--- src/rtl/poseidon_pkg.sv ---
// poseidon_pkg
// Shared constants and types for the Poseidon host-side word packer.
//   HOST_W           : host word width (64)
//   ELEM_W           : packed field-element width (256)
//   WORDS            : host words per element (4)
//   POSEIDON_MODULUS : BLS12-381 scalar field modulus (255 bits)
//   elem_t / word_t  : element and host word types
//   packer_state_t   : COLLECT (no beat pending) / OFFER (beat pending)
package poseidon_pkg;

    localparam int HOST_W = 64;
    localparam int ELEM_W = 256;
    localparam int WORDS  = 4;

    localparam logic [254:0] POSEIDON_MODULUS =
        255'h73eda753299d7d483339d80809a1d80553bda402fffe5bfeffffffff00000001;

    typedef logic [ELEM_W-1:0] elem_t;
    typedef logic [HOST_W-1:0] word_t;

    typedef enum logic {
        COLLECT = 1'b0,
        OFFER   = 1'b1
    } packer_state_t;

endpackage

--- src/rtl/poseidon_modulus_check.sv ---
// poseidon_modulus_check
// Combinational range check of a packed field element against the
// BLS12-381 scalar field modulus.
//   i_elem : 256-bit element (little-endian packed host words)
//   o_ge   : 1 when i_elem >= POSEIDON_MODULUS (element out of field)
module poseidon_modulus_check
    import poseidon_pkg::*;
(
    input  elem_t i_elem,
    output logic  o_ge
);

    // The modulus is 255 bits; widen with a zero MSB so any element with
    // bit 255 set is correctly flagged as out of field.
    assign o_ge = (i_elem >= {1'b0, POSEIDON_MODULUS});

endmodule

--- src/rtl/poseidon_word_packer.sv ---
// poseidon_word_packer
// Packs four consecutive 64-bit host words (little-endian, word 0 in the
// LSBs) into one 256-bit field-element beat for the Poseidon core input.
// Message boundaries are carried through 'last'; a short trailing element
// is zero-padded in its upper slots.
//
// Optional feature: define POSEIDON_FIELD_CHECK_EN to build a sticky
// out-of-field flag (io_error) that sets when a completing element is
// >= the BLS12-381 scalar modulus. The element is forwarded regardless.
//
// Ports:
//   clk               : clock, rising edge
//   reset             : asynchronous reset, active low
//   io_host_valid     : host word valid
//   io_host_ready     : packer can take a host word
//   io_host_last      : last host word of the message
//   io_host_payload   : host word
//   io_output_valid   : element beat valid (to core io_input_valid)
//   io_output_ready   : core accepts the beat
//   io_output_last    : last element of the message
//   io_output_payload : packed element, slot k at [64k+63:64k]
//   io_error          : sticky out-of-field flag (macro builds only)
module poseidon_word_packer #(
    parameter int HOST_W = 64,
    parameter int ELEM_W = 256,
    parameter int WORDS  = 4
) (
    input  logic              clk,
    input  logic              reset,
    input  logic              io_host_valid,
    output logic              io_host_ready,
    input  logic              io_host_last,
    input  logic [HOST_W-1:0] io_host_payload,
    output logic              io_output_valid,
    input  logic              io_output_ready,
    output logic              io_output_last,
    output logic [ELEM_W-1:0] io_output_payload
`ifdef POSEIDON_FIELD_CHECK_EN
    ,
    output logic              io_error
`endif
);

    import poseidon_pkg::*;

    packer_state_t     r_state;
    packer_state_t     w_state_next;
    logic [1:0]        r_cnt;
    logic [HOST_W-1:0] r_acc [0:WORDS-2];
    logic              r_last;
    logic [ELEM_W-1:0] r_payload;

    logic              w_host_xfer;
    logic              w_out_xfer;
    logic              w_complete;
    logic [ELEM_W-1:0] w_elem;

    assign io_output_valid   = (r_state == OFFER);
    assign io_output_last    = r_last;
    assign io_output_payload = r_payload;

    // Ready only looks at the output side, so a held beat blocks the host.
    assign io_host_ready = !io_output_valid || io_output_ready;
    assign w_host_xfer   = io_host_valid && io_host_ready;
    assign w_out_xfer    = io_output_valid && io_output_ready;
    assign w_complete    = w_host_xfer && ((r_cnt == 2'(WORDS-1)) || io_host_last);

    // Element assembly: slots below cnt come from the accumulator, slot cnt
    // from the word on the bus, slots above cnt are zero padding.
    generate
        for (genvar gi = 0; gi < WORDS; gi++) begin : g_slot
            if (gi < WORDS-1) begin : g_acc_slot
                assign w_elem[gi*HOST_W +: HOST_W] =
                    (r_cnt == 2'(gi)) ? io_host_payload :
                    (r_cnt >  2'(gi)) ? r_acc[gi]       : '0;

                always_ff @(posedge clk or negedge reset) begin
                    if (!reset) begin
                        r_acc[gi] <= '0;
                    end else if (w_complete) begin
                        r_acc[gi] <= '0;
                    end else if (w_host_xfer && (r_cnt == 2'(gi))) begin
                        r_acc[gi] <= io_host_payload;
                    end
                end
            end else begin : g_top_slot
                assign w_elem[gi*HOST_W +: HOST_W] =
                    (r_cnt == 2'(gi)) ? io_host_payload : '0;
            end
        end
    endgenerate

    // Word index counter.
    always_ff @(posedge clk or negedge reset) begin
        if (!reset) begin
            r_cnt <= 2'd0;
        end else if (w_complete) begin
            r_cnt <= 2'd0;
        end else if (w_host_xfer) begin
            r_cnt <= r_cnt + 2'd1;
        end
    end

    // State register.
    always_ff @(posedge clk or negedge reset) begin
        if (!reset) begin
            r_state <= COLLECT;
        end else begin
            r_state <= w_state_next;
        end
    end

    // Next state. A completing word always lands in OFFER, which also covers
    // the back-to-back case where the pending beat leaves on the same edge.
    always_comb begin
        w_state_next = r_state;
        case (r_state)
            COLLECT: if (w_complete) w_state_next = OFFER;
            OFFER:   if (w_out_xfer && !w_complete) w_state_next = COLLECT;
            default: w_state_next = COLLECT;
        endcase
    end

    // Output beat register; only reloaded by a completing word, so it is
    // naturally held while the core stalls.
    always_ff @(posedge clk or negedge reset) begin
        if (!reset) begin
            r_last    <= 1'b0;
            r_payload <= '0;
        end else if (w_complete) begin
            r_last    <= io_host_last;
            r_payload <= w_elem;
        end
    end

`ifdef POSEIDON_FIELD_CHECK_EN
    logic w_ge;
    logic r_error;

    poseidon_modulus_check u_modulus_check (
        .i_elem (w_elem),
        .o_ge   (w_ge)
    );

    always_ff @(posedge clk or negedge reset) begin
        if (!reset) begin
            r_error <= 1'b0;
        end else if (w_complete && w_ge) begin
            r_error <= 1'b1;
        end
    end

    assign io_error = r_error;
`endif

endmodule

--- config.mk ---
export PLATFORM = asap7
export DESIGN_NAME = poseidon_word_packer
export DESIGN_NICKNAME = d
export VERILOG_FILES = /design/src/rtl/poseidon_pkg.sv /design/src/rtl/poseidon_modulus_check.sv /design/src/rtl/poseidon_word_packer.sv
export SDC_FILE = /design/constraint.sdc
export NUM_CORES = 1
export LEC_CHECK = 0
export BUFFER_PORTS_ARGS = -buffer_cell BUFx3_ASAP7_75t_R
export CAP_MARGIN = 25
export CORE_ASPECT_RATIO = 1.4
export CORE_UTILIZATION = 55
export CORNER = TC
export CTS_BUF_LIST = BUFx16f_ASAP7_75t_R
export DETAILED_ROUTE_END_ITERATION = 10
export GPL_TIMING_DRIVEN = 0
export PLACE_DENSITY = 0.78
export RECOVER_POWER = 25
export SLEW_MARGIN = 20
export SYNTH_ARGS = -nofsm -noshare
export SYNTH_HDL_FRONTEND = slang
export SYNTH_SLANG_ARGS = --single-unit
--- constraint.sdc ---
# times in ps, capacitances in fF
create_clock -name clk -period 275 [get_ports clk]
set_clock_uncertainty 5 [all_clocks]
set_input_delay 13.75 -clock clk [delete_from_list [all_inputs] [get_ports clk]]
set_output_delay 13.75 -clock clk [all_outputs]
set_load 10 [all_outputs]
# Word level (Yosys, flattened, before mapping)
# Cells that the tools add are included.
dict set report word_totals {
  register_bits 452
  output_inout_bits 259
  inputBits 69
  elab_cells 49
}
dict set report op_classes {
  n_lt_le_gt_ge 3
  n_reduce_logical 16
  n_eq_ne 3
  add_sub_neg 1
  n_mux 18
  bitwise 1
}
# operator count
set op_table {}
lappend op_table {{2-to-1 mux 64 bit} 13}
lappend op_table {{nonzero test 2 bit} 4}
lappend op_table {{logical AND 1 bit} 7}
lappend op_table {{equality test 2 bit (second input constant)} 2}
lappend op_table {{greater-than comparator 2 x 1 -> 1 bit (second input constant)} 2}
lappend op_table {{2-to-1 mux 2 bit} 2}
lappend op_table {{adder 2 x 1 -> 2 bit (second input constant)} 1}
lappend op_table {{equality test 2 x 1 -> 1 bit (second input constant)} 1}
lappend op_table {{greater-than comparator 2 bit (second input constant)} 1}
lappend op_table {{zero test 1 bit} 2}
lappend op_table {{zero test 2 bit} 1}
lappend op_table {{logical OR 1 bit} 2}
lappend op_table {{2-to-1 mux 1 bit} 2}
lappend op_table {{case mux 1 bit (2 select lines)} 1}
lappend op_table {{NOT 1 bit} 1}

# Logic depth before layout (Yosys ltp)
# Gate-level depths: netlist of run 1.
dict set report depth {
  ltp_word 8
  mapped_depth 7
  ltp_nobuf 4
}

# Least setup slack after synthesis of run 1
# Ideal clock, no wire load.
dict set report synth_path {
  path_type {register to register}
  startpoint {register r_state, in the netlist io_output_valid}
  endpoint {register r_acc[108] (netlist bit)}
  period_less_slack_ps 263.9
  setup_ps 18.9
  n_path_buf 3
  stages_incl_launch_ff 8
  required_ps 251.1
  t_arrival_ps 240.1
  path_slack_ps 11.1
  path_cell_list {DFFASRHQNx1 > OR2x2 > BUFx3 > NAND2x1 > AO21x1 > BUFx3 > BUFx3 > AO22x2}
}
dict set report synth_via {
  elab_chain_len 5
  elab_cells_between_ends 7
  classes_between {mux: 1; reduce/logical: 6}
}
# element line_no
set synth_lines {}
lappend synth_lines {{from (decl)} poseidon_word_packer.sv:46} ;# packer_state_t r_state;
lappend synth_lines {{from (signal assigned)} poseidon_word_packer.sv:109} ;# r_state <= w_state_next;
lappend synth_lines {{zero test 1 bit *} poseidon_word_packer.sv:63} ;# assign io_host_ready = !io_output_valid || io_output_ready;
lappend synth_lines {{logical OR 1 bit *} poseidon_word_packer.sv:63}
lappend synth_lines {{net io_host_ready} poseidon_word_packer.sv:31} ;# output logic io_host_ready,
lappend synth_lines {{logical AND 1 bit *} poseidon_word_packer.sv:64} ;# assign w_host_xfer = io_host_valid && io_host_ready;
lappend synth_lines {{logical AND 1 bit (on tied branches)} {poseidon_word_packer.sv:66, poseidon_word_packer.sv:82}}
lappend synth_lines {{2-to-1 mux 64 bit or nonzero test 2 bit (tied branches)} -}
lappend synth_lines {{to (signal, indexed assignment)} poseidon_word_packer.sv:83} ;# r_acc[gi] <= io_host_payload;
lappend synth_lines {{to (decl)} poseidon_word_packer.sv:49} ;# logic [HOST_W-1:0] r_acc [0:WORDS-2];
# Mark *: on every way through the listed nets, which the timed path passes. The rest lies on a longest branch.
# A chain may end at the register's enable or synchronous reset.

# Final worst setup path of run 1
dict set report layout_path {
  startpoint {register r_cnt[0]}
  endpoint {register r_acc[133] (netlist bit)}
}
dict set report layout_via {
  elab_chain_len 4
  elab_cells_between_ends 7
  classes_between {eq/ne: 1; mux: 1; reduce/logical: 5}
}
# element line_no
set layout_lines {}
lappend layout_lines {{from (decl)} poseidon_word_packer.sv:48} ;# logic [1:0] r_cnt;
lappend layout_lines {{from (signal assigned)} poseidon_word_packer.sv:100} ;# r_cnt <= r_cnt + 2'd1;
lappend layout_lines {{equality test 2 bit} poseidon_word_packer.sv:66} ;# assign w_complete = w_host_xfer && ((r_cnt == 2'(WORDS-1)) || io_host_last);
lappend layout_lines {{logical OR 1 bit} poseidon_word_packer.sv:66}
lappend layout_lines {{logical AND 1 bit} poseidon_word_packer.sv:66}
lappend layout_lines {{2-to-1 mux 64 bit or nonzero test 2 bit (tied branches)} -}
# Parallel ways exist; a longest one is shown, timed or not.

==> flow_metrics.env, run 1 <==
export IMPL_outcome="complete, but fails checks"
export IMPL_violations="max-capacitance violations, max-slew violations, negative setup slack"
export IMPL_multi_input_area_um2=110
export IMPL_critPathKind="flop to flop"
export IMPL_grt_pass1_wl_um=13000
export IMPL_ys_types=26
export IMPL_slowest_delay_ps=77
export IMPL_yosysWarnings=1
export IMPL_cts_num_sinks=452
export IMPL_avgSynthCellArea_um2=0.149
export IMPL_drcViolationCount=0
export IMPL_crit_slowest_cell="DFFASRHQNx1"
export IMPL_core_area_um2=567
export IMPL_cpMostUsedCell="BUFx3"
export IMPL_period_share=1.05
export IMPL_finalWirelength_um=8950
export IMPL_cts_buffers=23
export IMPL_drive_gt1_frac=0.345
export IMPL_drt_antenna_violating_nets=0
export IMPL_slew_viol_final=457
export IMPL_viasPerCell=7.55
export IMPL_max_freq_mhz=3460
export IMPL_port_buffers=326
export IMPL_io_pins=328
export IMPL_avgRoutedWirePerCell_um=2.64
export IMPL_dp_hpwl_um=5930
export IMPL_required_ps=325
export IMPL_arrival_ps=339
export IMPL_r2r_end="r_acc[133]"
export IMPL_syn_area_um2=316
export IMPL_hold_end="r_acc[191]"
export IMPL_pwr_density_cell_mw_per_mm2=17100
export IMPL_fin_ws_ps=-13.9
export IMPL_track_usage=0.151
export IMPL_num_fill_cells=2696
export IMPL_relSlewSlack=-0.604
export IMPL_synth_top_area_frac=0.543
export IMPL_post_place_ws_ps=-53.6
export IMPL_synthToLayoutAreaGrowth_pct=30.0
export IMPL_tritoncts="done"
export IMPL_crit_fanout=9
export IMPL_hold_depth=4
export IMPL_r2r_start="r_cnt[0]"
export IMPL_yosysSeqAreaShare=0.543
export IMPL_setup_viol=214
export IMPL_vias=25600
export IMPL_die_w_um=22.2
export IMPL_root_buffer="BUFx16f"
export IMPL_most_common_layout_cells="INVx1 (456), DFFASRHQNx1 (452), TIEHIx1 (452)"
export IMPL_path_buf_inv=3
export IMPL_power_leakage_nw=310
export IMPL_grt_max_degree=109
export IMPL_ys_ff_latch=452
export IMPL_start_util=0.557
export IMPL_seqCellArea_um2=171
export IMPL_crit_family="buffers and inverters"
export IMPL_cp_start_kind="flop"
export IMPL_r2r_cells=6
export IMPL_max_cap_violations=1
export IMPL_peakVddDrop_mv=7.01
export IMPL_nets=3236
export IMPL_end_kind="flop"
export IMPL_min_from="io_host_valid"
export IMPL_diodes=0
export IMPL_htree_num_levels=1
export IMPL_rsz0062_at_grt="true"
export IMPL_cp_depth=6
export IMPL_reg2reg_slack_ps=-14
export IMPL_grt_ovfl_total=0
export IMPL_drt_iter0_markers=829
export IMPL_die_y_um=30.3
export IMPL_hold_viol=0
export IMPL_grt_pass1_vias=22600
export IMPL_synth_top_area_cell="DFFASRHQNx1"
export IMPL_tightest_slew_ps=513
export IMPL_min_path_type="input pin to flop"
export IMPL_rows=104
export IMPL_gp_congestion=0.576
export IMPL_fin_tns_setup_ps=-874
export IMPL_crit_chain="BUFx3 > BUFx3 > XOR2x2 > BUFx3 > AO32x1 > AO22x1"
export IMPL_dr_pass1_iters=7
export IMPL_synthTopCellsByArea="DFFASRHQNx1 (54%), INVx1 (6.3%), AO21x1 (5.4%), AO221x1 (5.1%), AO22x2 (4.3%)"
export IMPL_synth_cells=2114
export IMPL_mostFrequentLayoutCell="INVx1"
export IMPL_clkTransAtPathRegs_ps=18
export IMPL_die_area_um2=675
export IMPL_ctsLongestPathBuffers=3
export IMPL_min_period_ps=289
export IMPL_clk_latency_ps=78
## metrics by stage
step	power, mW	std cells	cell area [um^2]	utilization	hold slack (ps)
4_1_cts	6.88	3359	402	0.709	1.48
3_5_place_dp	5.51	3103	372	0.656	19.8
2_1_floorplan	4.70	2565	335	-	-12.4
6_report	7.01	3390	410	0.724	5.47
3_3_place_gp	5.48	3099	370	0.652	37.0
5_1_grt	7.17	3390	410	0.724	2.93
## routing by layer
metal  part of all wire  wire length, um  vias to the layer above  GRT usage
M1                    -                -                     8724          -
M5                0.035              315                        0     0.0325
M4                 0.14             1250                      282     0.0312
M7                    0                0                        -          0
M2                 0.31             2750                    14000      0.350
M3                 0.52             4630                     2540      0.327
M6                    0                0                        0          0
## what timing repair did
item | CTS | global route
endpoints found under the setup margin | 435 | 437
endpoints found under the hold margin | 551 | 0
hold buffers | 201 | 0
pin swaps | 4 | 46
cloned | 5 | 20
setup buffers | 12 | 16
## kinds of logic (layout without fill, tap and decap cells)
group                  count (synthesis)  after routing  synth area share
flip-flops                           452            452             0.543
AO/OA/AOI/OAI                        664            664             0.245
XOR/XNOR                               1              1          0.000508
other                                  1            452          0.000139
buffers and inverters                635           1252             0.109
AND/OR/NAND/NOR                      361            361             0.102
## worst min-delay path, cell delays in order
cell and delay, ps:
BUFx3 15, NAND2x2 11, BUFx3 29, AO221x1 30
## registers in the layout, summed over array words and instances (netlist names)
register	cells
r_cnt	2
io_output_payload	256
r_acc	192
io_output_valid	1
io_output_last	1
## final cells by class
type,count,area share
buffer,176,0.0572
tie,452,0.0482
clock inverter,17,0.00263
multi-input combinational,1026,0.268
clock buffer,23,0.0180
sequential,452,0.418
inverter,453,0.0484
tap,208,0.0148
timing repair buffer,583,0.125
## cells in the mapped netlist
master and number:
AND2x2 68, AND3x1 133, AND4x1 44, AO21x1 195, AO21x2 1, AO221x1 111, AO22x1 51, AO22x2 94
AO32x1 17, AOI21x1 63, BUFx2 137, BUFx3 31, BUFx4f 5, BUFx6f 9, DFFASRHQNx1 452, INVx1 452
INVx2 1, NAND2x1 65, NOR2x1 48, OA211x2 64, OA21x2 67, OAI21x1 1, OR2x2 2, OR3x1 1
TIEHIx1 1, XOR2x2 1
## power breakdown
part	leakage [nW]	total, mW	switching (mW)	internal, mW
logic	226	3.37	2.17	1.20
registers	71.5	2.37	0.251	2.12
clock network	12.8	1.27	0.669	0.597
## how the worst max path moves through the flow
stage                                from                endpoint  slack [ps]
after floorplan           io_output_valid              r_acc[108]          11
after global placement              reset  io_output_payload[175]        -311
after detailed placement  io_output_valid   io_output_payload[61]         -54
final                            r_cnt[0]              r_acc[133]         -14
after global routing             r_cnt[0]  io_output_payload[121]         -18
after CTS                 io_output_valid   io_output_payload[63]         -12
No activity file was read; power rests on OpenSTA's default activity.
==> run 2, diff against run 1 <==
--- a/config.mk
+++ b/config.mk
@@ -10,7 +10,7 @@
 export CORE_ASPECT_RATIO = 1.4
 export CORE_UTILIZATION = 55
 export CORNER = TC
-export CTS_BUF_LIST = BUFx16f_ASAP7_75t_R
+export CTS_BUF_LIST = BUFx8_ASAP7_75t_R
 export DETAILED_ROUTE_END_ITERATION = 10
 export GPL_TIMING_DRIVEN = 0
 export PLACE_DENSITY = 0.78
==> flow_metrics.env, run 2 (synthesized netlist as in run 1, its figures left out) <==
export IMPL_die_area_um2=675
export IMPL_dr_wl_m3_um=4590
export IMPL_io_pins=328
export IMPL_drcViolationCount=0
export IMPL_most_common_layout_cells="INVx1 (464), DFFASRHQNx1 (452), TIEHIx1 (452)"
export IMPL_port_buffers=326
export IMPL_root_buffer="BUFx8"
export IMPL_outcome="complete, but fails checks"
export IMPL_p_sw_frac=0.430
export IMPL_violations="max-capacitance violations, max-slew violations, negative setup slack"
export IMPL_track_usage=0.154
export IMPL_critPathKind="flop to flop"
export IMPL_crit_family="compound AO/OA/AOI/OAI gates"
export IMPL_core_area_um2=567
export IMPL_rsz0062_at_grt="true"
export IMPL_p_comb_frac=0.463
export IMPL_clkTransAtPathRegs_ps=16
export IMPL_hold_viol=0
export IMPL_min_period_ps=286
export IMPL_dr_pass1_iters=6
export IMPL_vias=26000
export IMPL_nets=3274
export IMPL_dp_hpwl_um=5930
export IMPL_setup_viol=155
export IMPL_max_freq_mhz=3500
export IMPL_arrival_ps=350
export IMPL_clkPwrFrac=0.206
export IMPL_intPower_mw=4.09
export IMPL_drt_iter0_markers=853
export IMPL_max_cap_violations=1
export IMPL_hold_ws_ps=3.03
export IMPL_cp_start_kind="flop"
export IMPL_wl_m4_um=1320
export IMPL_finalWirelength_um=8950
export IMPL_fin_ws_ps=-10.5
export IMPL_power_leakage_nw=303
export IMPL_crit_slowest_cell="DFFASRHQNx1"
export IMPL_period_share=1.04
export IMPL_slew_viol_final=276
export IMPL_end_kind="flop"
export IMPL_mostFrequentLayoutCell="INVx1"
export IMPL_rows=104
export IMPL_p_sw_mw=3.08
export IMPL_htree_num_levels=2
export IMPL_ctsLongestPathBuffers=3
export IMPL_post_place_ws_ps=-53.6
export IMPL_gp_congestion=0.576
export IMPL_place_inst=3103
export IMPL_diodes=0
export IMPL_path_buf_inv=2
export IMPL_grt_pass1_vias=23000
export IMPL_relSlewSlack=-0.591
export IMPL_drt_m2_wl_um=2730
export IMPL_tightest_slew_ps=509
export IMPL_peakVddDrop_mv=6.73
export IMPL_grt_pass1_wl_um=13200
export IMPL_grt_ovfl_total=0
export IMPL_grt_max_degree=109
export IMPL_tritoncts="done"
export IMPL_min_path_type="input pin to flop"
export IMPL_cts_buffers=50
export IMPL_viasPerCell=7.54
export IMPL_start_util=0.557
export IMPL_crit_chain="OA21x2 > OA21x2 > BUFx6f > BUFx6f > AND3x1 > AO21x1"
export IMPL_seqPwrFrac=0.331
export IMPL_die_w_um=22.2
export IMPL_clk_latency_ps=90
export IMPL_fin_tns_setup_ps=-584
export IMPL_drt_antenna_violating_nets=0
export IMPL_multi_input_area_um2=110
export IMPL_largest_register_ffs=256
export IMPL_required_ps=340
export IMPL_fin_cells=3444
export IMPL_crit_fanout=10
export IMPL_seqCellArea_um2=171
export IMPL_cts_num_sinks=452
export IMPL_drive_gt1_frac=0.353
export IMPL_pwr_density_cell_mw_per_mm2=17500
export IMPL_die_y_um=30.3
export IMPL_avgRoutedWirePerCell_um=2.60
export IMPL_synthToLayoutAreaGrowth_pct=30.0
export IMPL_num_fill_cells=2696
export IMPL_slowest_delay_ps=64
[run 2: cell types whose count changed in the layout (fill, tap and decap cells not counted), sizes merged]
cell / change
BUF: +52
INV: +2
[run 2: worst register-to-register path: stages, from the launching register on]
cell	delay, ps
DFFASRHQNx1	64
OA21x2	40
OA21x2	44
BUFx6f	33
BUFx6f	34
AND3x1	29
AO21x1	18
[run 2: metrics by stage]
step           cell area [um^2]  utilization  total power, mW
2_1_floorplan               335            -             4.70
3_3_place_gp                370        0.652             5.48
3_5_place_dp                372        0.656             5.51
4_1_cts                     406        0.717             7.09
5_1_grt                     411        0.724             7.35
6_report                    411        0.724             7.17
[run 2: timing repair]
| item | in CTS | in global routing |
|---|---|---|
| hold buffers | 233 | 1 |
| cloned | 6 | 6 |
| setup endpoints to repair | 417 | 414 |
| setup buffers | 11 | 6 |
| endpoints found under the hold margin | 687 | 1 |
| pin swaps | 19 | 9 |
[run 2: final timing paths]
| kind | slack, ps | cells past startpoint | end | from |
|---|---|---|---|---|
| min in group asynchronous | 15 | 6 | io_output_payload[204] | reset |
| max in group asynchronous | 14 | 7 | io_output_payload[173] | reset |
| max reg2reg | -11 | 6 | io_output_payload[158] | io_output_valid |
| max | -11 | 6 | io_output_payload[158] | io_output_valid |
| min | 3 | 5 | r_acc[93] | io_host_payload[29] |
| min reg2reg | 53 | 1 | io_output_payload[53] | io_output_payload[53] |
[run 2: power groups by stage]
stage | Sequential [mW] | Combinational (mW) | Clock, mW
5_1_grt | 2.40 | 3.41 | 1.54
6_report | 2.37 | 3.32 | 1.48
3_3_place_gp | 2.40 | 3.07 | 0
4_1_cts | 2.37 | 3.25 | 1.48
2_1_floorplan | 2.36 | 2.34 | 0
3_5_place_dp | 2.40 | 3.11 | 0
[run 2: layout make-up]
| cell class | instances | share of cell area |
|---|---|---|
| Inverter | 453 | 0.0484 |
| Clock buffer | 64 | 0.0273 |
| Tap cell | 208 | 0.0148 |
| Clock inverter | 19 | 0.00231 |
| Sequential cell | 452 | 0.417 |
| Multi-Input combinational cell | 1026 | 0.268 |
| Buffer | 177 | 0.0517 |
| Tie cell | 452 | 0.0482 |
| Timing Repair Buffer | 593 | 0.122 |
[run 2: metal layers]
layer | share of wire | up-vias | global-route usage
M3 | 0.51 | 2691 | 0.326
M6 | 0.00034 | 0 | 0
M4 | 0.15 | 305 | 0.0396
M1 | - | 8816 | -
M5 | 0.034 | 2 | 0.0365
M2 | 0.30 | 14200 | 0.353
M7 | 0 | - | 0
==> run 3, diff against run 2 <==
--- a/config.mk
+++ b/config.mk
@@ -7,7 +7,6 @@
 export LEC_CHECK = 0
 export BUFFER_PORTS_ARGS = -buffer_cell BUFx3_ASAP7_75t_R
 export CAP_MARGIN = 25
-export CORE_ASPECT_RATIO = 1.4
 export CORE_UTILIZATION = 55
 export CORNER = TC
 export CTS_BUF_LIST = BUFx8_ASAP7_75t_R
==> flow_metrics.env, run 3 (synthesized netlist as in run 1, its figures left out) <==
export IMPL_design_area_um2=413
export IMPL_min_path_type="input pin to flop"
export IMPL_routed_top_layer="M6"
export IMPL_drcViolationCount=0
export IMPL_avgRoutedWirePerCell_um=2.57
export IMPL_min_period_ps=284
export IMPL_drive_gt1_frac=0.359
export IMPL_grt_max_degree=117
export IMPL_wl_m4_um=1440
export IMPL_vias=26000
export IMPL_drt_iter0_markers=757
export IMPL_ctsLongestPathBuffers=3
export IMPL_die_area_um2=674
export IMPL_hold_ws_ps=5.43
export IMPL_diodes=0
export IMPL_cts_buffers=53
export IMPL_clk_latency_ps=89
export IMPL_max_freq_mhz=3520
export IMPL_relSlewSlack=-0.177
export IMPL_track_usage=0.153
export IMPL_core_area_um2=568
export IMPL_root_buffer="BUFx8"
export IMPL_die_y_um=26.0
export IMPL_max_cap_violations=0
export IMPL_violations="max-slew violations, negative setup slack"
export IMPL_dp_hpwl_um=5830
export IMPL_tightest_slew_ps=377
export IMPL_die_w_um=26.0
export IMPL_power_leakage_nw=306
export IMPL_dr_pass1_iters=4
export IMPL_required_ps=340
export IMPL_finalWirelength_um=8880
export IMPL_slew_viol_final=81
export IMPL_place_inst=3071
export IMPL_cp_start_kind="flop"
export IMPL_drt_m2_wl_um=2840
export IMPL_rsz0062_at_grt="true"
export IMPL_viasPerCell=7.53
export IMPL_drt_antenna_violating_nets=0
export IMPL_fin_cells=3448
export IMPL_setup_viol=204
export IMPL_start_util=0.555
export IMPL_mostFrequentLayoutCell="INVx1"
export IMPL_nets=3301
export IMPL_grt_pass1_vias=23100
export IMPL_most_common_layout_cells="INVx1 (466), DFFASRHQNx1 (452), TIEHIx1 (452)"
export IMPL_outcome="complete, but fails checks"
export IMPL_tritoncts="done"
export IMPL_port_buffers=326
export IMPL_largest_register_ffs=256
export IMPL_dr_wl_m3_um=4320
export IMPL_gp_congestion=0.598
export IMPL_postLayoutCoreUtil=0.727
export IMPL_hold_viol=0
export IMPL_grt_pass1_wl_um=13100
export IMPL_grt_ovfl_total=0
export IMPL_end_kind="flop"
export IMPL_period_share=1.03
export IMPL_peakVddDrop_mv=4.83
export IMPL_rows=88
export IMPL_cts_num_sinks=452
export IMPL_dpl_cell_area_um2=371
export IMPL_clkTransAtPathRegs_ps=16
export IMPL_htree_num_levels=2
export IMPL_crit_fanout=10
export IMPL_post_place_ws_ps=-50.9
export IMPL_synthToLayoutAreaGrowth_pct=30.9
export IMPL_io_pins=328
export IMPL_reg2reg_slack_ps=-9
export IMPL_pwr_density_cell_mw_per_mm2=17800
export IMPL_num_fill_cells=2623
export IMPL_fin_ws_ps=-9.03
export IMPL_critPathKind="flop to flop"
export IMPL_arrival_ps=349
==> run 3: changes by cell type in the layout (fill, tap and decap cells not counted), sizes merged <==
cell	change
BUF	+33
INV	+2
XOR2	+1
==> run 3: layout make-up <==
cell class | instances | area (um^2) | area share
Sequential cell | 452 | 171 | 0.415
Multi-Input combinational cell | 1027 | 110 | 0.267
Timing Repair Buffer | 615 | 51.7 | 0.125
Buffer | 178 | 21.3 | 0.0515
Inverter | 453 | 19.9 | 0.0480
Tie cell | 452 | 19.8 | 0.0478
Clock buffer | 74 | 12.9 | 0.0313
Tap cell | 176 | 5.13 | 0.0124
Clock inverter | 21 | 1.04 | 0.00250
==> run 3: power breakdown <==
group          leakage (nW)  internal (mW)  total, mW  switching [mW]
Clock                  18.4          0.920       1.62           0.697
Combinational           216           1.19       3.35            2.16
Sequential             71.5           2.12       2.37           0.250
==> run 3: critical path, stage by stage, from the launching register on <==
cell         delay, ps
DFFASRHQNx1         71
BUFx3               28
BUFx3               19
AND2x2              22
AND3x2              36
BUFx6f              27
BUFx4f              26
AO22x1              26
==> run 3: metal layers <==
layer,track usage,vias to the layer above
M7,0,-
M6,0,0
M3,0.311,2645
M2,0.368,14100
M5,0.0297,2
M1,-,8879
M4,0.0462,305
==> run 3: final timing paths <==
path,to,depth (start not counted),start
max in group asynchronous,io_output_payload[135],9,reset
setup / recovery,r_acc[118],7,r_cnt[1]
min in group asynchronous,io_output_payload[95],7,reset
hold / removal,r_acc[59],5,io_host_payload[59]
hold reg to reg,io_output_payload[48],1,io_output_payload[48]
setup reg to reg,r_acc[118],7,r_cnt[1]
==> run 3: what timing repair did <==
action	4_1_cts	5_1_grt
hold endpoints to repair	708	64
resized for setup	137	117
setup buffers	10	8
pin swaps	2	8
endpoints found under the setup margin	408	480
hold buffers	249	8
gates cloned	1	10
==> run 3: through the flow <==
step	power (mW)	TNS [ps]
4_1_cts	7.23	-514
6_report	7.34	-799
5_1_grt	7.52	-2508
3_3_place_gp	5.48	-141161
3_5_place_dp	5.51	-12666
2_1_floorplan	4.70	0
